$ cat src/rtl/pipeline_pkg.sv
// Shared types and widths for the MEM pipeline stage and its MEM/WB register.
// Latency: not applicable, this package holds declarations only.
// Backpressure: not applicable, this package holds declarations only.
// Contents: FSM state enum, datapath widths, misalignment helper.
package pipeline_pkg;

  localparam int DATA_W     = 32;
  localparam int REG_ADDR_W = 5;
  localparam int PC_IDX_W   = 8;

  typedef enum logic {
    IDLE = 1'b0,
    WAIT = 1'b1
  } state_t;

  // Word accesses only: any memory op with a non-zero byte offset is misaligned.
  function automatic logic is_misaligned(input logic memop, input logic [1:0] addr_lo);
    return memop & (addr_lo != 2'b00);
  endfunction

endpackage

$ cat src/rtl/mem_access_stage_if.sv
// Data-memory req/ack bus between the MEM stage (master) and data memory (slave).
// Latency: variable; ack may arrive in the same cycle as req or any later cycle.
// Backpressure: master holds req, we, addr and wdata stable until ack.
// Signals: dmem_req, dmem_we, dmem_addr, dmem_wdata (master -> slave);
//          dmem_ack, dmem_rdata (slave -> master, rdata valid with ack).
interface mem_access_stage_if;
  import pipeline_pkg::*;

  logic              dmem_req;
  logic              dmem_we;
  logic [DATA_W-1:0] dmem_addr;
  logic [DATA_W-1:0] dmem_wdata;
  logic              dmem_ack;
  logic [DATA_W-1:0] dmem_rdata;

  modport master (
    output dmem_req, dmem_we, dmem_addr, dmem_wdata,
    input  dmem_ack, dmem_rdata
  );

  modport slave (
    input  dmem_req, dmem_we, dmem_addr, dmem_wdata,
    output dmem_ack, dmem_rdata
  );

endinterface

$ cat src/rtl/mem_access_stage_mem_wb.sv
// MEM/WB pipeline register with a bubble input that squashes the control bits.
// Latency: one cycle from input to output.
// Backpressure: none; on bubble the control bits go to 0 and ALU/reg fields hold.
// Ports: clk, reset; bubble; RegWrite, MemtoReg, ALUresult, writeReg, rdata_vld,
//        rdata in; RegWriteOut, MemtoRegOut, ReadDataOut, ALUResultOut, writeRegOut out.
module mem_wb_register
  import pipeline_pkg::*;
(
  input  logic                  clk,
  input  logic                  reset,
  input  logic                  bubble,
  input  logic                  RegWrite,
  input  logic                  MemtoReg,
  input  logic [DATA_W-1:0]     ALUresult,
  input  logic [REG_ADDR_W-1:0] writeReg,
  input  logic                  rdata_vld,
  input  logic [DATA_W-1:0]     rdata,
  output logic                  RegWriteOut,
  output logic                  MemtoRegOut,
  output logic [DATA_W-1:0]     ReadDataOut,
  output logic [DATA_W-1:0]     ALUResultOut,
  output logic [REG_ADDR_W-1:0] writeRegOut
);

  always_ff @(posedge clk or posedge reset) begin
    if (reset) begin
      RegWriteOut  <= 1'b0;
      MemtoRegOut  <= 1'b0;
      ReadDataOut  <= '0;
      ALUResultOut <= '0;
      writeRegOut  <= '0;
    end else begin
      // Read data is only meaningful in the cycle the memory acks it.
      ReadDataOut <= rdata_vld ? rdata : '0;
      if (bubble) begin
        RegWriteOut <= 1'b0;
        MemtoRegOut <= 1'b0;
      end else begin
        RegWriteOut  <= RegWrite;
        MemtoRegOut  <= MemtoReg;
        ALUResultOut <= ALUresult;
        writeRegOut  <= writeReg;
      end
    end
  end

endmodule

$ cat src/rtl/mem_access_stage.sv
// MEM pipeline stage: drives the data-memory bus, resolves branch redirects, feeds WB.
// Latency: one cycle to WB for a zero-wait access, plus one per ack-delay cycle.
// Backpressure: stall holds upstream while a request waits for ack; released in the
//   ack or timeout cycle. Ports: clk, reset, EX/MEM inputs, dmem bus (master), stall,
//   pc_redirect/redirect_target, mem_fault, bus_error, MEM/WB outputs.
module mem_access_stage
  import pipeline_pkg::*;
#(
  parameter int MEM_TIMEOUT = 16,
  parameter int CNT_W       = 8
) (
  input  logic                  clk,
  input  logic                  reset,
  input  logic                  RegWrite,
  input  logic                  MemtoReg,
  input  logic                  MemWrite,
  input  logic                  MemRead,
  input  logic                  inBranchTaken,
  input  logic [PC_IDX_W-1:0]   inBranchTarget,
  input  logic [DATA_W-1:0]     ALUresult,
  input  logic [DATA_W-1:0]     writedata,
  input  logic [REG_ADDR_W-1:0] writeReg,
  mem_access_stage_if.master    dmem,
  output logic                  stall,
  output logic                  pc_redirect,
  output logic [PC_IDX_W-1:0]   redirect_target,
  output logic                  mem_fault,
  output logic                  bus_error,
  output logic                  RegWriteOut,
  output logic                  MemtoRegOut,
  output logic [DATA_W-1:0]     ReadDataOut,
  output logic [DATA_W-1:0]     ALUResultOut,
  output logic [REG_ADDR_W-1:0] writeRegOut
);

  state_t           state;
  logic [CNT_W-1:0] wait_cnt;
  logic             memop;
  logic             misaligned;
  logic             in_wait;
  logic             req;
  logic             timeout_now;
  logic             bubble;

  assign memop      = MemRead | MemWrite;
  assign misaligned = is_misaligned(memop, ALUresult[1:0]);
  assign in_wait    = (state == WAIT);

  // Gated by reset so the request drops the instant reset asserts, even if
  // the held EX/MEM contents still describe a memory op.
  assign req = ~reset & (in_wait | (memop & ~misaligned));

  // Ack in the final wait cycle beats the timeout.
  assign timeout_now = in_wait & ~dmem.dmem_ack &
                       (wait_cnt == CNT_W'(MEM_TIMEOUT - 1));

  assign stall = req & ~dmem.dmem_ack & ~timeout_now;

  assign dmem.dmem_req   = req;
  assign dmem.dmem_we    = MemWrite;
  assign dmem.dmem_addr  = ALUresult;
  assign dmem.dmem_wdata = writedata;

  // Branches carry no memop, so a stall only delays the redirect.
  assign pc_redirect     = inBranchTaken & ~stall;
  assign redirect_target = inBranchTarget;

  assign bubble = stall | misaligned | timeout_now;

  always_ff @(posedge clk or posedge reset) begin
    if (reset) begin
      state     <= IDLE;
      wait_cnt  <= '0;
      bus_error <= 1'b0;
      mem_fault <= 1'b0;
    end else begin
      mem_fault <= misaligned;
      unique case (state)
        IDLE: begin
          if (req && !dmem.dmem_ack) begin
            state    <= WAIT;
            wait_cnt <= '0;
          end
        end
        WAIT: begin
          if (dmem.dmem_ack) begin
            state <= IDLE;
          end else if (timeout_now) begin
            state     <= IDLE;
            bus_error <= 1'b1;
          end else if (wait_cnt != '1) begin
            wait_cnt <= wait_cnt + 1'b1;
          end
        end
        default: state <= IDLE;
      endcase
    end
  end

  mem_wb_register u_mem_wb (
    .clk          (clk),
    .reset        (reset),
    .bubble       (bubble),
    .RegWrite     (RegWrite),
    .MemtoReg     (MemtoReg),
    .ALUresult    (ALUresult),
    .writeReg     (writeReg),
    .rdata_vld    (dmem.dmem_ack),
    .rdata        (dmem.dmem_rdata),
    .RegWriteOut  (RegWriteOut),
    .MemtoRegOut  (MemtoRegOut),
    .ReadDataOut  (ReadDataOut),
    .ALUResultOut (ALUResultOut),
    .writeRegOut  (writeRegOut)
  );

endmodule

$ cat src/flat_wrapper.sv
// flat-port wrapper written by rule: the top's interface ports become plain ports
module mem_access_stage_flat import pipeline_pkg::*;
#(
  parameter int MEM_TIMEOUT = 16,
  parameter int CNT_W       = 8
)
  (clk, reset, RegWrite, MemtoReg, MemWrite, MemRead, inBranchTaken, inBranchTarget, ALUresult, writedata, writeReg, stall, pc_redirect, redirect_target, mem_fault, bus_error, RegWriteOut, MemtoRegOut, ReadDataOut, ALUResultOut, writeRegOut, dmem_dmem_req, dmem_dmem_we, dmem_dmem_addr, dmem_dmem_wdata, dmem_dmem_ack, dmem_dmem_rdata);
  mem_access_stage_if dmem_i ();
  input  logic clk;
  input  logic reset;
  input  logic RegWrite;
  input  logic MemtoReg;
  input  logic MemWrite;
  input  logic MemRead;
  input  logic inBranchTaken;
  input  logic [PC_IDX_W-1:0] inBranchTarget;
  input  logic [DATA_W-1:0] ALUresult;
  input  logic [DATA_W-1:0] writedata;
  input  logic [REG_ADDR_W-1:0] writeReg;
  output logic stall;
  output logic pc_redirect;
  output logic [PC_IDX_W-1:0] redirect_target;
  output logic mem_fault;
  output logic bus_error;
  output logic RegWriteOut;
  output logic MemtoRegOut;
  output logic [DATA_W-1:0] ReadDataOut;
  output logic [DATA_W-1:0] ALUResultOut;
  output logic [REG_ADDR_W-1:0] writeRegOut;
  output wire logic [$bits(dmem_i.dmem_req)-1:0] dmem_dmem_req;
  output wire logic [$bits(dmem_i.dmem_we)-1:0] dmem_dmem_we;
  output wire logic [$bits(dmem_i.dmem_addr)-1:0] dmem_dmem_addr;
  output wire logic [$bits(dmem_i.dmem_wdata)-1:0] dmem_dmem_wdata;
  input wire logic [$bits(dmem_i.dmem_ack)-1:0] dmem_dmem_ack;
  input wire logic [$bits(dmem_i.dmem_rdata)-1:0] dmem_dmem_rdata;
  assign dmem_dmem_req = dmem_i.dmem_req;
  assign dmem_dmem_we = dmem_i.dmem_we;
  assign dmem_dmem_addr = dmem_i.dmem_addr;
  assign dmem_dmem_wdata = dmem_i.dmem_wdata;
  assign dmem_i.dmem_ack = dmem_dmem_ack;
  assign dmem_i.dmem_rdata = dmem_dmem_rdata;
  mem_access_stage #(.MEM_TIMEOUT(MEM_TIMEOUT), .CNT_W(CNT_W)) u_core (.clk(clk), .reset(reset), .RegWrite(RegWrite), .MemtoReg(MemtoReg), .MemWrite(MemWrite), .MemRead(MemRead), .inBranchTaken(inBranchTaken), .inBranchTarget(inBranchTarget), .ALUresult(ALUresult), .writedata(writedata), .writeReg(writeReg), .dmem(dmem_i), .stall(stall), .pc_redirect(pc_redirect), .redirect_target(redirect_target), .mem_fault(mem_fault), .bus_error(bus_error), .RegWriteOut(RegWriteOut), .MemtoRegOut(MemtoRegOut), .ReadDataOut(ReadDataOut), .ALUResultOut(ALUResultOut), .writeRegOut(writeRegOut));
endmodule
$ cat config.mk
export PLATFORM = asap7
export DESIGN_NAME = mem_access_stage_flat
export DESIGN_NICKNAME = d
export VERILOG_FILES = /design/src/rtl/pipeline_pkg.sv /design/src/rtl/mem_access_stage_if.sv /design/src/rtl/mem_access_stage_mem_wb.sv /design/src/rtl/mem_access_stage.sv /design/src/flat_wrapper.sv
export SDC_FILE = /design/constraint.sdc
export NUM_CORES = 1
export LEC_CHECK = 0
export BUFFER_PORTS_ARGS = -buffer_cell BUFx2_ASAP7_75t_R
export CAP_MARGIN = 5
export CORE_MARGIN = 2.5
export CORE_UTILIZATION = 41
export CORNER = WC
export DETAILED_ROUTE_END_ITERATION = 10
export HOLD_SLACK_MARGIN = 8.0
export PLACE_DENSITY = 0.79
export SYNTH_ARGS = -nofsm -noshare
export SYNTH_HDL_FRONTEND = slang
export SYNTH_HIERARCHICAL = 1
export SYNTH_MINIMUM_KEEP_SIZE = 0
export SYNTH_SLANG_ARGS = --single-unit
$ cat constraint.sdc
# times in ps, capacitances in fF
create_clock -name clk -period 420 [get_ports clk]
set_input_delay 126 -clock clk [delete_from_list [all_inputs] [get_ports clk]]
set_output_delay 126 -clock clk [all_outputs]
set_load 2 [all_outputs]
$ cat asap7_excerpts/config.mk
# From asap7/config.mk (excerpt)
# A value set with ?= is a default, which the design's own settings replace.
export DONT_USE_CELLS          = *x1p*_ASAP7* *xp*_ASAP7*
export DONT_USE_CELLS          += SDF* ICG*
export IO_PLACER_H             ?= M4
export IO_PLACER_V             ?= M5
export MIN_ROUTING_LAYER       ?= M2
export MIN_CLK_ROUTING_LAYER   ?= M4
export MAX_ROUTING_LAYER       ?= M7
$ cat asap7_excerpts/tech.lef
# From asap7/lef/asap7_tech_1x_201209.lef (excerpt)
LAYER M1
  TYPE ROUTING ;
  DIRECTION VERTICAL ;
  PITCH 0.036 ;
  WIDTH 0.018 ;
END M1
LAYER M2
  TYPE ROUTING ;
  DIRECTION HORIZONTAL ;
  WIDTH 0.018 ;
  PITCH 0.045 0.036 ;
END M2
LAYER M3
  TYPE ROUTING ;
  DIRECTION VERTICAL ;
  PITCH 0.036 ;
  WIDTH 0.018 ;
END M3
LAYER M4
  TYPE ROUTING ;
  DIRECTION HORIZONTAL ;
  PITCH 0.048 ;
  WIDTH 0.024 ;
END M4
LAYER M5
  TYPE ROUTING ;
  DIRECTION VERTICAL ;
  PITCH 0.048 ;
  WIDTH 0.024 ;
END M5
LAYER M6
  TYPE ROUTING ;
  DIRECTION HORIZONTAL ;
  PITCH 0.064 ;
  WIDTH 0.032 ;
END M6
LAYER M7
  TYPE ROUTING ;
  DIRECTION VERTICAL ;
  PITCH 0.064 ;
  WIDTH 0.032 ;
  TYPE ROUTING ;
  DIRECTION VERTICAL ;
END M7
# From asap7/lef/asap7sc7p5t_28_R_1x_220121a.lef (excerpt)
SITE asap7sc7p5t
  CLASS CORE ;
  SIZE 0.054 BY 0.270 ;
END asap7sc7p5t
$ cat asap7_excerpts/setRC.tcl
# From asap7/setRC.tcl (excerpt)
# Resistance in kohm and capacitance in fF, per um of wire. Final timing uses extracted values instead.
set_layer_rc -layer M2 -resistance 4.62311E-02 -capacitance 1.84542E-01
set_layer_rc -layer M3 -resistance 3.63251E-02 -capacitance 1.53955E-01
set_layer_rc -layer M4 -resistance 2.03083E-02 -capacitance 1.89434E-01
set_layer_rc -layer M5 -resistance 1.93005E-02 -capacitance 1.71593E-01
set_layer_rc -layer M6 -resistance 1.18619E-02 -capacitance 1.76146E-01
set_layer_rc -layer M7 -resistance 1.25311E-02 -capacitance 1.47030E-01
set_wire_rc -signal -resistance 3.23151E-02 -capacitance 1.73323E-01
set_wire_rc -clock -resistance 5.13971E-02 -capacitance 1.44549E-01
$ cat asap7_excerpts/cells.lib
/* Parts of the Liberty data used for synthesis and timing (excerpt, values as in the source).
   Cells: for some kinds of gate, the type with the most instances after synthesis of the first run.
   It also covers part of the worst setup path after synthesis of the first run. Delay tables are
   given for some arcs of that path, cut to the rows and columns near its slews and loads. Of an
   arc's conditions, only those that set its delay on the path are kept. The other tables are
   samples, cut to their first index points. All files have the units and conditions of the first.
   Other cells, attributes and tables are omitted. */
/* asap7/lib/NLDM/asap7sc7p5t_AO_RVT_SS_nldm_211120.lib.gz */
library (asap7sc7p5t_AO_RVT_SS_nldm_211120) {
  delay_model : table_lookup;
  capacitive_load_unit (1,ff);
  leakage_power_unit : "1pW";
  time_unit : "1ps";
  voltage_unit : "1V";
  nom_temperature : 100;
  nom_voltage : 0.63;
  operating_conditions (PVT_0P63V_100C) {
    process : 1;
    temperature : 100;
    voltage : 0.63;
  }
  lu_table_template (delay_template_7x7_x1) {
    variable_1 : input_net_transition;
    variable_2 : total_output_net_capacitance;
  }
  cell (AO21x1_ASAP7_75t_R) {
    area : 0.08748;
    pin (Y) {
      direction : output;
      function : "(A1 * A2) + (B)";
      max_capacitance : 46.08;
      timing () {
        related_pin : "A2";
        timing_sense : positive_unate;
        timing_type : combinational;
        cell_rise (delay_template_7x7_x1) {
          index_1 ("20, 40");
          index_2 ("1.44, 2.88");
          values ( \
            "34.4322, 44.0687", \
            "40.0565, 49.6817" \
          );
        }
      }
    }
    pin (A1) {
      direction : input;
      capacitance : 0.514506;
    }
    pin (A2) {
      direction : input;
      capacitance : 0.528252;
    }
    pin (B) {
      direction : input;
      capacitance : 0.529141;
    }
  }
}
/* asap7/lib/NLDM/asap7sc7p5t_INVBUF_RVT_SS_nldm_220122.lib.gz */
library (asap7sc7p5t_INVBUF_RVT_SS_nldm_211120) {
  lu_table_template (delay_template_7x7_x1) {
    variable_1 : input_net_transition;
    variable_2 : total_output_net_capacitance;
  }
  power_lut_template (power_template_7x7_x1) {
    variable_1 : input_transition_time;
    variable_2 : total_output_net_capacitance;
  }
  cell (BUFx2_ASAP7_75t_R) {
    area : 0.0729;
    leakage_power () {
      value : 1885.9;
    }
    pin (Y) {
      direction : output;
      function : "A";
      max_capacitance : 92.16;
      internal_power () {
        related_pin : "A";
        rise_power (power_template_7x7_x1) {
          index_1 ("5, 10");
          index_2 ("1.44, 2.88, 5.76");
          values ( \
            "0.136934, 0.143171, 0.148052", \
            "0.135041, 0.141069, 0.146002" \
          );
        }
      }
    }
    pin (A) {
      direction : input;
      capacitance : 0.5065;
    }
  }
  cell (BUFx6f_ASAP7_75t_R) {
    area : 0.1458;
    pin (Y) {
      direction : output;
      function : "A";
      max_capacitance : 184.32;
      timing () {
        related_pin : "A";
        timing_sense : positive_unate;
        timing_type : combinational;
        cell_fall (delay_template_7x7_x1) {
          index_1 ("20, 40");
          index_2 ("2.88, 5.76, 11.52");
          values ( \
            "28.8082, 32.1925, 37.8381", \
            "35.6888, 39.0962, 44.7122" \
          );
        }
      }
    }
    pin (A) {
      direction : input;
      capacitance : 1.11924;
    }
  }
  cell (INVx1_ASAP7_75t_R) {
    area : 0.04374;
    leakage_power () {
      value : 707.158;
    }
    pin (Y) {
      direction : output;
      function : "!A";
      max_capacitance : 46.08;
    }
    pin (A) {
      direction : input;
      capacitance : 0.578766;
    }
  }
}
/* asap7/lib/NLDM/asap7sc7p5t_OA_RVT_SS_nldm_211120.lib.gz */
library (asap7sc7p5t_OA_RVT_SS_nldm_211120) {
  lu_table_template (delay_template_7x7_x1) {
    variable_1 : input_net_transition;
    variable_2 : total_output_net_capacitance;
  }
  cell (OA21x2_ASAP7_75t_R) {
    area : 0.10206;
    leakage_power () {
      value : 2495.68;
    }
    pin (Y) {
      direction : output;
      function : "(A1 * B) + (A2 * B)";
      max_capacitance : 92.16;
    }
    pin (A1) {
      direction : input;
      capacitance : 0.513005;
    }
    pin (A2) {
      direction : input;
      capacitance : 0.542924;
    }
    pin (B) {
      direction : input;
      capacitance : 0.531608;
    }
  }
  cell (OAI21x1_ASAP7_75t_R) {
    area : 0.11664;
    pin (Y) {
      direction : output;
      function : "(!A1 * !A2) + (!B)";
      max_capacitance : 46.08;
      timing () {
        related_pin : "B";
        timing_sense : negative_unate;
        timing_type : combinational;
        when : "(!A1 * A2)";
        cell_rise (delay_template_7x7_x1) {
          index_1 ("20, 40");
          index_2 ("0.72, 1.44");
          values ( \
            "13.127, 16.0985", \
            "17.3281, 21.4782" \
          );
        }
      }
    }
    pin (A1) {
      direction : input;
      capacitance : 1.02824;
    }
    pin (A2) {
      direction : input;
      capacitance : 0.874367;
    }
    pin (B) {
      direction : input;
      capacitance : 1.16756;
    }
  }
}
/* asap7/lib/NLDM/asap7sc7p5t_SEQ_RVT_SS_nldm_220123.lib */
library (asap7sc7p5t_SEQ_RVT_SS_nldm_220123) {
  lu_table_template (delay_template_7x7) {
    variable_1 : input_net_transition;
    variable_2 : total_output_net_capacitance;
  }
  power_lut_template (passive_power_template_7x1) {
    variable_1 : input_transition_time;
  }
  cell (DFFASRHQNx1_ASAP7_75t_R) {
    area : 0.37908;
    leakage_power () {
      value : 4004.39;
    }
    pin (QN) {
      direction : output;
      function : "IQN";
      max_capacitance : 46.08;
      timing () {
        related_pin : "CLK";
        timing_sense : non_unate;
        timing_type : rising_edge;
        cell_fall (delay_template_7x7) {
          index_1 ("5, 10, 20");
          index_2 ("2.88, 5.76, 11.52");
          values ( \
            "103.894, 124.444, 157.11", \
            "105.75, 126.286, 158.988", \
            "109.433, 129.978, 162.66" \
          );
        }
      }
    }
    pin (CLK) {
      direction : input;
      capacitance : 0.433982;
      internal_power () {
        when : "(!D * !RESETN * !SETN * !QN)";
        rise_power (passive_power_template_7x1) {
          index_1 ("5, 10");
          values ( \
            "0.212268, 0.210696" \
          );
        }
      }
    }
    pin (D) {
      direction : input;
      capacitance : 0.527811;
    }
    pin (RESETN) {
      direction : input;
      capacitance : 0.704025;
    }
    pin (SETN) {
      direction : input;
      capacitance : 1.02641;
    }
    ff (IQN,IQNN) {
      clear : "!SETN";
      clocked_on : "CLK";
      next_state : "!D";
      preset : "!RESETN";
    }
  }
}
/* asap7/lib/NLDM/asap7sc7p5t_SIMPLE_RVT_SS_nldm_211120.lib.gz */
library (asap7sc7p5t_SIMPLE_RVT_SS_nldm_211120) {
  lu_table_template (delay_template_7x7_x1) {
    variable_1 : input_net_transition;
    variable_2 : total_output_net_capacitance;
  }
  cell (OR4x1_ASAP7_75t_R) {
    area : 0.10206;
    pin (Y) {
      direction : output;
      function : "(A) + (B) + (C) + (D)";
      max_capacitance : 46.08;
      timing () {
        related_pin : "C";
        timing_sense : positive_unate;
        timing_type : combinational;
        cell_fall (delay_template_7x7_x1) {
          index_1 ("10, 20, 40, 80");
          index_2 ("0.72, 1.44, 2.88");
          values ( \
            "56.8317, 63.1459, 73.2411", \
            "58.7006, 65.0076, 75.1061", \
            "62.1578, 68.4598, 78.5703", \
            "68.5641, 74.97, 85.1382" \
          );
        }
      }
    }
    pin (A) {
      direction : input;
      capacitance : 0.553988;
    }
    pin (B) {
      direction : input;
      capacitance : 0.50988;
    }
    pin (C) {
      direction : input;
      capacitance : 0.505853;
    }
    pin (D) {
      direction : input;
      capacitance : 0.524946;
    }
  }
}
======== Word-level counts from Yosys, hierarchy flattened ========
Cells that the tools add are included.
cells by class
  bitwise logic cells ..................... 18
  mux-type cells .......................... 12
  equality and inequality tests ........... 6
  add/subtract/negate cells ............... 1
  reduce and logical (&&, ||, !) cells .... 5
operators with widths
  kind                                                                    count
  32-bit 2-to-1 mux                                                       1
  8-bit 2-to-1 mux                                                        4
  8-bit case mux with 2 select lines                                      1
  8-bit by 1-bit adder with 8-bit output (second input constant)          1
  1-bit AND                                                               8
  8-bit by 4-bit equality test with 1-bit output (second input constant)  1
  8-bit != test (second input constant)                                   1
  2-bit != test (second input constant)                                   3
  1-bit NOT                                                               6
  1-bit 2-to-1 mux                                                        5
  1-bit bitwise OR                                                        4
  4-bit AND reduction                                                     1
  3-bit AND reduction                                                     1
  2-bit by 1-bit != test with 1-bit output (second input constant)        1
  1-bit case mux with 2 select lines                                      1
  2-bit nonzero test                                                      1
  1-bit logical AND                                                       1
  1-bit zero test                                                         1
word-level totals
  output and inout port bits .............. 149
  register bits ........................... 82
  bits of input ports ..................... 117
  word-level logic and storage cells ...... 51

======== Longest topological paths before layout ========
Gate-level depths: netlist of the first run.
  depth after elaboration ................. 11
  mapped depth ............................ 9

======== By module ========
The synthesis of the first run kept the hierarchy.
modules (own cells, without submodules)
  module            instances  cells an instance  area an instance (um^2)  seq. area each (um^2)
  mem_wb_register   1          264                41.451                   26.915
  mem_access_stage  1          163                16.869                   4.170

======== Worst setup path before layout of the first run ========
Ideal clock, no wire load.
  path kind ............................... reg-to-reg
  from .................................... reg u_core.wait_cnt[0]
  to ...................................... reg u_core.u_mem_wb.ALUResultOut[0]
  data required time ...................... 386.0 ps
  arrival time ............................ 449.0 ps
  buffers on the path ..................... 3
  period minus slack after synthesis ...... 483.1 ps
  slack ................................... -63.1 ps
  stages on the path, launching flop included .. 9
  path through ............................ DFFASRHQNx1 OR4x1 BUFx6f OR4x1 OAI21x1 AO21x1 BUFx6f BUFx3 OA21x2
between the ends
  longest elaborated chain between the ends .. 6
RTL lines
  item                                                line                           source
  start: declaration                                  mem_access_stage.sv:37         logic [CNT_W-1:0] wait_cnt;
  start signal: assignment                            mem_access_stage.sv:92         wait_cnt <= wait_cnt + 1'b1;
  8-bit by 4-bit equality test with 1-bit output (*)  mem_access_stage.sv:55         (wait_cnt == CNT_W'(MEM_TIMEOUT - 1));
  1-bit AND (*)                                       mem_access_stage.sv:54         assign timeout_now = in_wait & ~dmem.dmem_ack &
  1-bit NOT                                           mem_access_stage.sv:57         assign stall = req & ~dmem.dmem_ack & ~timeout_now;
  1-bit AND                                           mem_access_stage.sv:57
  1-bit bitwise OR                                    mem_access_stage.sv:68         assign bubble = stall | misaligned | timeout_now;
  1-bit bitwise OR (*)                                mem_access_stage.sv:68
  via u_core.bubble                                   mem_access_stage.sv:43         logic bubble;
  end signal: assignment                              mem_access_stage_mem_wb.sv:41  ALUResultOut <= ALUresult;
  end: declaration                                    mem_access_stage_mem_wb.sv:21  output logic [DATA_W-1:0] ALUResultOut,
The timed path passes the listed nets; every way through them passes the cells marked *.
A chain may end at the register's enable or synchronous reset.

======== Worst setup path in the final report of the first run ========
  from .................................... reg u_core.wait_cnt[1]
  to ...................................... out pc_redirect
between the ends
  longest elaborated chain between the ends .. 6
RTL lines
  item                                            line                    source
  8-bit by 4-bit equality test with 1-bit output  mem_access_stage.sv:55
  1-bit AND                                       mem_access_stage.sv:54
  1-bit NOT                                       mem_access_stage.sv:57
  1-bit AND                                       mem_access_stage.sv:57
  1-bit NOT                                       mem_access_stage.sv:65  assign pc_redirect = inBranchTaken & ~stall;
  1-bit AND                                       mem_access_stage.sv:65
  end: declaration                                flat_wrapper.sv:21      output logic pc_redirect;
Every way passes these cells.

======== Cells and area after synthesis of the first run, for the excerpt's cell types ========
cells by type
  cell              count  total area (um^2)
  INVx1             88     3.849
  BUFx2             84     6.124
  DFFASRHQNx1       82     31.085
  OA21x2            41     4.184
  OR4x1             5      0.510
  AO21x1            4      0.350
  BUFx6f            2      0.292
  OAI21x1           1      0.117
  other types (18)  120    11.810
  all cells         427    58.320

======== Worst setup path after synthesis of the first run, arc by arc ========
Ideal clock, no wire load.
start of the path
  path kind ............................... reg-to-reg
  launch clock arrival .................... 0.0 ps
arcs
  cell         timing arc  transitions  input transition (ps)  fanout  output load (fF)  cell delay (ps)  arrival at the output (ps)
  DFFASRHQNx1  CLK->QN     rise->fall   0.0                    6       3.63              107.4            107.4
  OR4x1        C->Y        fall->fall   67.1                   1       1.12              70.0             177.4
  BUFx6f       A->Y        fall->fall   27.5                   8       5.50              34.5             211.9
  OR4x1        C->Y        fall->fall   16.8                   2       1.53              65.0             277.0
  OAI21x1      B->Y        fall->rise   31.3                   1       0.53              14.5             291.5
  AO21x1       A2->Y       rise->rise   24.6                   3       2.21              40.9             332.4
  BUFx6f       A->Y        rise->rise   37.9                   10      10.74             41.5             373.9
  BUFx3        A->Y        rise->rise   31.9                   10      5.12              40.1             414.0
  OA21x2       A1->Y       rise->rise   30.7                   1       0.53              35.0             449.0
at the end point
  arrival time ............................ 449.0 ps
  data required time ...................... 386.0 ps
  slack ................................... -63.1 ps

==> reports/qor.yml, run 1 <==
clock_network:
  clk_latency_ps: 93
  cts.sinks: 82
  clock-root-buffer: "BUFx4"
  cts_tree: "built"
  clockBufferDepth: 2
  clkTransAtPathRegs_ps: 39
  cts_buffers: 9
  cts_max_level: 3
global_routing:
  grt_util_all_layers: 0.0669
  grt_max_degree: 33
  grt_pass1_vias: 4247
  grt_pass1_wl_um: 2360
  overflow: 0
critical_path:
  crit_fanout: 2
  startpoint: "u_core/wait_cnt[1]"
  required_ps: 294
  crit_buf_inv: 2
  endpoint_kind: "primary output"
  reg2reg_depth: 8
  rr_endpoint: "u_core/u_mem_wb/ALUResultOut[7]"
  arrival_ps: 393
  slowest_stage: "DFFASRHQNx1"
  worst_setup_path_start_kind: "flop"
  critical_path_class: "flop to primary output"
  reg2reg_slack_ps: -52
  cp_cell_sequence: "BUFx3, NOR2x2, AND4x1, OR4x1, AND2x2, BUFx6f"
  cpLargestDelayFamily: "simple AND/OR/NAND/NOR gates"
  path_depth: 6
  endpoint: "pc_redirect"
  r2r_start: "u_core/wait_cnt[2]"
  critPathMaxStageDelay_ps: 100
placement:
  io_buffers: 185
  hpwl_um: 1320
  place_congestion: 0.551
floorplanning:
  die_area_um2: 286
  die_w_um: 16.9
  fp.coreArea_um2: 138
  top_level_ports: 266
  rows: 43
  start_util: 0.423
  dieHeight_um: 16.9
sta:
  tightest_slew_ps: 151
  relSlewSlack: 0.529
  final.setup.worst_slack_ps: -99.2
  min_period_ps: 519
  drv_slew: 0
  hold_violations: 0
  skew_ps: 6.10
  setup_violations: 42
  whs_ps: 53.5
  rsz0062_at_grt: "true"
  min_period_over_period: 1.24
  fmax_mhz: 1930
synthesis:
  ys_seq_area_frac: 0.533
  avgSynthCellArea_um2: 0.137
  syn_area_um2: 58.3
  synth_cell_types: 26
  synth_seq_cells: 82
  synthCells: 427
  yosysWarningCount: 34
final_layout:
  antenna_cells: 0
  syn_to_final_growth_pct: 36.1
  drive_above_1_share: 0.532
  fill_cells: 702
  nNetsFinal: 791
  fin_util: 0.575
routing:
  dr_wl_m4_um: 241
  viasPerCell: 5.64
  post_drt_wl_per_cell_um: 2.11
  drt_iter0_drc: 61
  routed-via-count: 4317
  wl_m2_um: 453
  first_pass_iters: 4
  wl_m3_um: 733
  drc: 0
  wl_um: 1620
  postRouteAntennaNets: 0
run_status:
  status: "finished with violations"
  violations: "setup timing"
power_and_ir_drop:
  p_leak_uw: 0.790
  ir_drop_uv: 2060
  total_power_uw: 425
  p_per_area_nw_per_um2: 5350
hold_path:
  hold_path_class: "primary input to flop"
job:
  cap_violations: 0
[cells in the mapped netlist]
| cell | instances | share of area |
|---|---|---|
| INVx1 | 88 | 0.066 |
| BUFx2 | 84 | 0.11 |
| DFFASRHQNx1 | 82 | 0.53 |
| OA21x2 | 41 | 0.072 |
| AND2x2 | 39 | 0.058 |
| NAND2x1 | 37 | 0.056 |
| NOR2x1 | 9 | 0.014 |
| AND4x1 | 5 | 0.0087 |
| OR4x1 | 5 | 0.0087 |
| AO21x1 | 4 | 0.0060 |
| AO221x1 | 4 | 0.010 |
| BUFx3 | 4 | 0.0060 |
| OA31x2 | 3 | 0.011 |
| OR3x1 | 3 | 0.0045 |
| OR5x1 | 3 | 0.0060 |
| AND3x1 | 2 | 0.0030 |
| AO32x1 | 2 | 0.0040 |
| BUFx12f | 2 | 0.0090 |
| BUFx6f | 2 | 0.0050 |
| TIEHIx1 | 2 | 0.0015 |
| AND5x1 | 1 | 0.0020 |
| NAND3x1 | 1 | 0.0028 |
| NOR3x1 | 1 | 0.0028 |
| OA211x2 | 1 | 0.0020 |
| OAI21x1 | 1 | 0.0020 |
| OR2x2 | 1 | 0.0015 |
[metal layers]
layer  share of wire  vias up  global-route usage
M2              0.28     2160               0.113
M7                 0        -                   0
M5              0.12       14              0.0447
M3              0.45      312               0.131
M4              0.15      202              0.0415
M1                 -     1629                   -
M6            0.0019        0             0.00171
[power breakdown]
group,total (uW),switching (uW),internal (uW),leakage [uW]
Combinational,136,65.8,69.9,0.567
Sequential,176,12.2,164,0.193
Clock,112,62.8,49.2,0.0295
[logic make-up (layout without fill, tap and decap cells)]
kind of cell           count (synthesis)  count (layout)  synth area share
DFF                                   82              82             0.533
and+or+nand+nor                      107             107             0.167
buffers and inverters                180             350             0.191
AOI/OAI and AO/OA                     56              58             0.107
other                                  2              82           0.00150
[sequential cells by signal (all words and copies together), names as in the netlist]
name / flops
u_core/bus_error: 1
u_core/in_wait: 1
u_core/mem_fault: 1
u_core/u_mem_wb/ALUResultOut: 32
u_core/u_mem_wb/MemtoRegOut: 1
u_core/u_mem_wb/ReadDataOut: 32
u_core/u_mem_wb/RegWriteOut: 1
u_core/u_mem_wb/writeRegOut: 5
u_core/wait_cnt: 8
[through the flow]
| step | TNS (ps) | setup WS [ps] | std cells | area [um^2] |
|---|---|---|---|---|
| floorplan | -1831 | -51.2 | 507 | 62.4 |
| global placement | -1677 | -55.9 | 727 | 74.0 |
| detailed placement | -1844 | -58.3 | 727 | 74.0 |
| CTS | -1839 | -101 | 761 | 78.1 |
| global route | -2477 | -117 | 765 | 79.4 |
| finish | -1889 | -99.2 | 765 | 79.4 |
[worst min path at each step]
stage | from | end | slack (ps) | cells past startpoint
2_1_floorplan | u_core/u_mem_wb/ALUResultOut[0] | u_core/u_mem_wb/ALUResultOut[0] | 96 | 2
3_3_place_gp | u_core/u_mem_wb/ALUResultOut[28] | u_core/u_mem_wb/ALUResultOut[28] | 99 | 2
3_5_place_dp | u_core/u_mem_wb/ALUResultOut[9] | u_core/u_mem_wb/ALUResultOut[9] | 100 | 2
4_1_cts | dmem_dmem_rdata[18] | u_core/u_mem_wb/ReadDataOut[18] | 50 | 2
5_1_grt | dmem_dmem_rdata[18] | u_core/u_mem_wb/ReadDataOut[18] | 45 | 2
6_report | dmem_dmem_rdata[25] | u_core/u_mem_wb/ReadDataOut[25] | 53 | 2
[layout make-up]
| type | instances | area (um^2) | area share |
|---|---|---|---|
| Sequential cell | 82 | 31.1 | 0.392 |
| Timing Repair Buffer | 246 | 19.7 | 0.248 |
| Multi-Input combinational cell | 165 | 16.9 | 0.213 |
| Inverter | 88 | 3.92 | 0.0494 |
| Tie cell | 82 | 3.59 | 0.0452 |
| Tap cell | 86 | 2.51 | 0.0316 |
| Clock buffer | 11 | 1.30 | 0.0163 |
| Clock inverter | 5 | 0.437 | 0.00551 |
[what timing repair did]
item,4_1_cts,5_1_grt
resized for setup,27,28
cloned,9,1
hold buffers,0,0
pin swaps,7,20
endpoints found under the setup margin,30,47
setup buffers,9,4
[placed cells by master (no fill, tap or decap), drive strengths merged]
cell type and instances:
BUF 257, INV 93, DFFASRHQN 82, TIEHI 82, OA21 41, AND2 39, NAND2 37, NOR2 9
AO21 6, AND4 5, OR4 5, AO221 4, OA31 3, OR5 3, OR3 3, AO32 2
AND3 2, OR2 1, NOR3 1, NAND3 1, AND5 1, OAI21 1, OA211 1
No activity file was read; power rests on OpenSTA's default activity.
==> run 2, diff against run 1 <==
- BUFFER_PORTS_ARGS: -buffer_cell BUFx2_ASAP7_75t_R -> default
- CORE_UTILIZATION: 41 -> 55
- DONT_BUFFER_PORTS: default -> 1
- PLACE_DENSITY: 0.79 -> 0.77
==> reports/qor.yml, run 2 (synthesis gave the netlist of run 1 again) <==
final_layout:
  nNetsFinal: 615
  layout_common_cells: "86 x INVx1, 82 x DFFASRHQNx1, 82 x TIEHIx1"
  final_area_um2: 66.1
  syn_to_final_growth_pct: 13.4
  fill_cells: 512
  antenna_cells: 0
  layout_commonest_cell: "INVx1"
  top_regs: "u_core/u_mem_wb/ALUResultOut (32), u_core/u_mem_wb/ReadDataOut (32), u_core/wait_cnt (8)"
  drive_above_1_share: 0.367
clock_network:
  clkTransAtPathRegs_ps: 60
  cts_max_level: 3
  clock-root-buffer: "BUFx2"
  clockBufferDepth: 2
  clk_latency_ps: 98
  cts_buffers: 9
  cts_tree: "built"
  cts.sinks: 82
routing:
  viasPerCell: 6.41
  routed-via-count: 3694
  post_drt_wl_per_cell_um: 2.41
  first_pass_iters: 4
  wl_m2_um: 394
  wl_m3_um: 618
  wl_um: 1390
  postRouteAntennaNets: 0
  drc: 0
  dr_wl_m4_um: 202
  drt_iter0_drc: 74
placement:
  post_dp_cell_area_um2: 58.7
  place_congestion: 0.519
  hpwl_um: 1080
  io_buffers: 0
power_and_ir_drop:
  p_comb_frac: 0.275
  intPower_uw: 246
  p_clk_frac: 0.248
  total_power_uw: 369
  p_per_area_nw_per_um2: 5590
  p_leak_uw: 0.605
  p_seq_frac: 0.477
  p_switching_uw: 122
  swShare: 0.331
  ir_drop_uv: 2410
floorplanning:
  start_util: 0.572
  fp.coreArea_um2: 102
  top_level_ports: 266
  die_w_um: 15.3
  dieHeight_um: 15.3
  die_area_um2: 234
  rows: 37
global_routing:
  grt_pass1_wl_um: 1900
  grt_pass1_vias: 3346
  grt_util_all_layers: 0.0667
  overflow: 0
  grt_max_degree: 41
critical_path:
  worst_setup_path_start_kind: "flop"
  slowest_stage: "DFFASRHQNx1"
  endpoint_kind: "primary output"
  reg2reg_slack_ps: -53
  critPathMaxStageDelay_ps: 104
  arrival_ps: 394
  crit_fanout: 2
  cp_cell_sequence: "BUFx3, NOR2x2, AND4x1, OR4x1, AND2x2"
  reg2reg_depth: 8
  critical_path_class: "flop to primary output"
  crit_buf_inv: 1
  cpLargestDelayFamily: "simple AND/OR/NAND/NOR gates"
  path_depth: 5
  required_ps: 294
sta:
  drv_slew: 0
  skew_ps: 9.94
  tightest_slew_ps: 150
  relSlewSlack: 0.533
  setup_violations: 48
  min_period_over_period: 1.24
  fmax_mhz: 1920
  min_period_ps: 520
  rsz0062_at_grt: "true"
  hold_violations: 0
  final.setup.worst_slack_ps: -99.7
hold_path:
  whs_path_depth: 1
  hold_path_class: "primary input to flop"
job:
  cap_violations: 0
run_status:
  status: "finished with violations"
  violations: "setup timing"
[run 2: cell types whose count changed in the layout (fill, tap and decap cells not counted), sizes merged]
cell and change:
BUF -172, INV -3, AO21 -2
[run 2: final cells by class]
cell class / instances / area [um^2] / area share
clock buffers: 13 / 1.15 / 0.0174
clock inverters: 2 / 0.146 / 0.00220
inverters: 88 / 3.94 / 0.0595
multi-input cells: 163 / 16.7 / 0.253
flip-flops and latches: 82 / 31.1 / 0.470
well taps: 74 / 2.16 / 0.0326
tie cells: 82 / 3.59 / 0.0542
repair buffers: 72 / 7.33 / 0.111
[run 2: path summary, 6_finish.rpt]
check	from	to
hold / removal	MemtoReg	u_core/u_mem_wb/MemtoRegOut
min in group asynchronous	reset	u_core/wait_cnt[2]
setup reg to reg	u_core/wait_cnt[1]	u_core/u_mem_wb/ALUResultOut[4]
max in group asynchronous	reset	u_core/u_mem_wb/ReadDataOut[12]
setup / recovery	u_core/wait_cnt[3]	pc_redirect
hold reg to reg	u_core/u_mem_wb/ALUResultOut[20]	u_core/u_mem_wb/ALUResultOut[20]
[run 2: routing by layer]
metal / track usage / part of all wire
M6: 0.00104 / 0.00072
M5: 0.0475 / 0.12
M7: 0 / 0
M3: 0.126 / 0.45
M4: 0.0438 / 0.15
M2: 0.114 / 0.28
[run 2: worst reg2reg max path: cells and delay by family (launching register included)]
family                 cells  stage delay (ps)
and+or+nand+nor            2              135
AOI/OAI and AO/OA          3               94
buffers and inverters      3              116
DFF                        1              104
[run 2: through the flow]
| step | setup TNS, ps | util | setup WS [ps] | hold slack [ps] | std cells |
|---|---|---|---|---|---|
| global placement | -19.3 | 0.576 | -15.5 | 98.4 | 512 |
| global route | -2412 | 0.649 | -116 | 8.07 | 576 |
| floorplan | -1831 | - | -51.2 | 96.0 | 507 |
| detailed placement | -54.0 | 0.576 | -15.7 | 99.5 | 512 |
| CTS | -1753 | 0.612 | -99.4 | 15.0 | 546 |
| finish | -1913 | 0.649 | -99.7 | 20.8 | 576 |
[run 2: what timing repair did]
action | 4_1_cts | 5_1_grt
setup endpoints to repair | 43 | 49
hold buffers | 1 | 16
resized for setup | 25 | 37
gates cloned | 4 | 4
pin swaps | 8 | 16
endpoints found under the hold margin | 2 | 16
setup buffers | 14 | 14
[run 2: power groups by stage]
stage | sequential, uW | clock (uW) | combinational, uW
final | 176 | 91.6 | 102
after detailed placement | 180 | 0 | 79.4
after floorplan | 181 | 0 | 83.6
after CTS | 175 | 92.7 | 90.8
after global placement | 179 | 0 | 78.0
after global routing | 177 | 97.9 | 108
==> run 3, diff against run 2 <==
- CELL_PAD_IN_SITES_DETAIL_PLACEMENT: default -> 1
- CELL_PAD_IN_SITES_GLOBAL_PLACEMENT: default -> 2
- CORE_MARGIN: 2.5 -> default
- CORE_UTILIZATION: 55 -> 33
- PLACE_DENSITY: 0.77 -> 0.78
- RECOVER_POWER: default -> 100
==> reports/qor.yml, run 3 (synthesis gave the netlist of run 1 again) <==
run_status:
  status: "finished with violations"
  violations: "slew limit, setup timing"
global_routing:
  grt_pass1_vias: 3613
  grt_pass1_wl_um: 1890
  grt_util_all_layers: 0.0665
  overflow: 0
  grt_max_degree: 41
power_and_ir_drop:
  ir_drop_uv: 1940
  p_per_area_nw_per_um2: 5870
  p_leak_uw: 0.572
final_layout:
  fill_cells: 1030
  nNetsFinal: 599
  top_regs: "u_core/u_mem_wb/ALUResultOut (32), u_core/u_mem_wb/ReadDataOut (32), u_core/wait_cnt (8)"
  antenna_cells: 0
  stdcell_count: 583
  drive_above_1_share: 0.331
  syn_to_final_growth_pct: 11.3
  layout_common_cells: "88 x INVx1, 82 x DFFASRHQNx1, 82 x TIEHIx1"
  layout_commonest_cell: "INVx1"
clock_network:
  cts_max_level: 3
  cts.sinks: 82
  clk_latency_ps: 94
  cts_tree: "built"
  clock-root-buffer: "BUFx4"
  clockBufferDepth: 2
  cts_hold_buf: 0
  cts_buffers: 9
  clkTransAtPathRegs_ps: 43
sta:
  min_period_ps: 510
  final.setup.worst_slack_ps: -89.5
  hold_violations: 0
  setup_violations: 49
  fmax_mhz: 1960
  whs_ps: 24.3
  rsz0062_at_grt: "true"
  min_period_over_period: 1.21
  relSlewSlack: -0.385
  skew_ps: 6.75
  tightest_slew_ps: 443
  drv_slew: 34
critical_path:
  endpoint_kind: "primary output"
  worst_setup_path_start_kind: "flop"
  r2r_start: "u_core/wait_cnt[0]"
  arrival_ps: 384
  crit_fanout: 3
  required_ps: 294
  reg2reg_slack_ps: -77
  rr_endpoint: "u_core/u_mem_wb/ALUResultOut[25]"
  critical_path_class: "flop to primary output"
  reg2reg_depth: 9
floorplanning:
  fp.coreArea_um2: 171
  top_level_ports: 266
  rows: 48
  die_area_um2: 234
  die_w_um: 15.3
  dieHeight_um: 15.3
  start_util: 0.340
routing:
  viasPerCell: 6.19
  wl_um: 1280
  routed-via-count: 3607
  post_drt_wl_per_cell_um: 2.20
  postRouteAntennaNets: 0
  drt_iter0_drc: 60
  drc: 0
  first_pass_iters: 4
hold_path:
  min_from: "dmem_dmem_rdata[12]"
  whs_path_depth: 1
  hold_end: "u_core/u_mem_wb/ReadDataOut[12]"
  hold_path_class: "primary input to flop"
placement:
  hpwl_um: 945
  place_congestion: 0.542
  numPlacedInstances: 539
  io_buffers: 0
job:
  cap_violations: 0
-- run 3: changes by cell type in the layout (fill, tap and decap cells not counted), moves of 2 or more --
cell and delta:
BUFx2 -25, NAND2x2 -7, BUFx6f +10, INVx4 +3
BUFx12f -7, AND2x4 -2, NAND2x1 +7, BUFx3 -3
BUFx4 +9, INVx3 -3, BUFx4f -2, AND2x2 +2
INVx1 +2
-- run 3: routing by layer --
layer,global-route usage,share of wire,routed length (um)
M7,0,0,0
M6,0.00111,0.00078,1
M5,0.0425,0.10,133
M4,0.0275,0.11,136
M3,0.132,0.46,589
M2,0.126,0.33,422
-- run 3: layout make-up --
class / instances / area (um^2) / area share
tap: 96 / 2.80 / 0.0431
inverter: 88 / 3.85 / 0.0593
clock buffer: 10 / 1.09 / 0.0168
timing repair buffer: 55 / 5.32 / 0.0820
sequential: 82 / 31.1 / 0.479
clock inverter: 6 / 0.802 / 0.0124
tie: 82 / 3.59 / 0.0553
multi-input combinational: 164 / 16.4 / 0.252
-- run 3: through the flow --
| step | power (uW) | TNS [ps] | setup WS [ps] | cell area (um^2) | util |
|---|---|---|---|---|---|
| 3_5_place_dp | 259 | -60.3 | -6.26 | 59.7 | 0.348 |
| 2_1_floorplan | 264 | -1831 | -51.2 | 62.4 | - |
| 5_1_grt | 397 | -3702 | -106 | 64.9 | 0.379 |
| 3_3_place_gp | 258 | -8.87 | -6.28 | 59.7 | 0.348 |
| 4_1_cts | 381 | -1856 | -90.8 | 64.0 | 0.373 |
| 6_report | 381 | -3046 | -89.5 | 64.9 | 0.379 |
-- run 3: power by group --
part / internal [uW] / leakage [uW] / switching [uW] / total [uW]
registers: 164 / 0.193 / 11.5 / 176
logic: 43.4 / 0.350 / 50.6 / 94.3
clock network: 43.5 / 0.0282 / 67.9 / 111
-- run 3: worst max path at each step --
stage                        from                          endpoint  slack, ps  cells past startpoint
2_1_floorplan  u_core/wait_cnt[2]  u_core/u_mem_wb/ALUResultOut[16]        -51                      8
3_3_place_gp         ALUresult[0]                       pc_redirect         -6                      4
3_5_place_dp         ALUresult[0]                       pc_redirect         -6                      4
4_1_cts        u_core/wait_cnt[2]                       pc_redirect        -91                      5
5_1_grt        u_core/wait_cnt[0]                       pc_redirect       -106                      5
6_report       u_core/wait_cnt[5]                       pc_redirect        -90                      4
-- run 3: worst max-delay path, cell delays in order, from the launching register on --
cell and delay (ps):
DFFASRHQNx1 108, AND4x1 54, AND4x1 56, OR4x1 35
AND2x2 36
-- run 3: repair_timing --
item,4_1_cts,5_1_grt
cloned,7,1
pin swaps,3,4
setup buffers,14,7
setup endpoints to repair,43,49
gates resized for setup,28,14
endpoints found under the hold margin,0,0
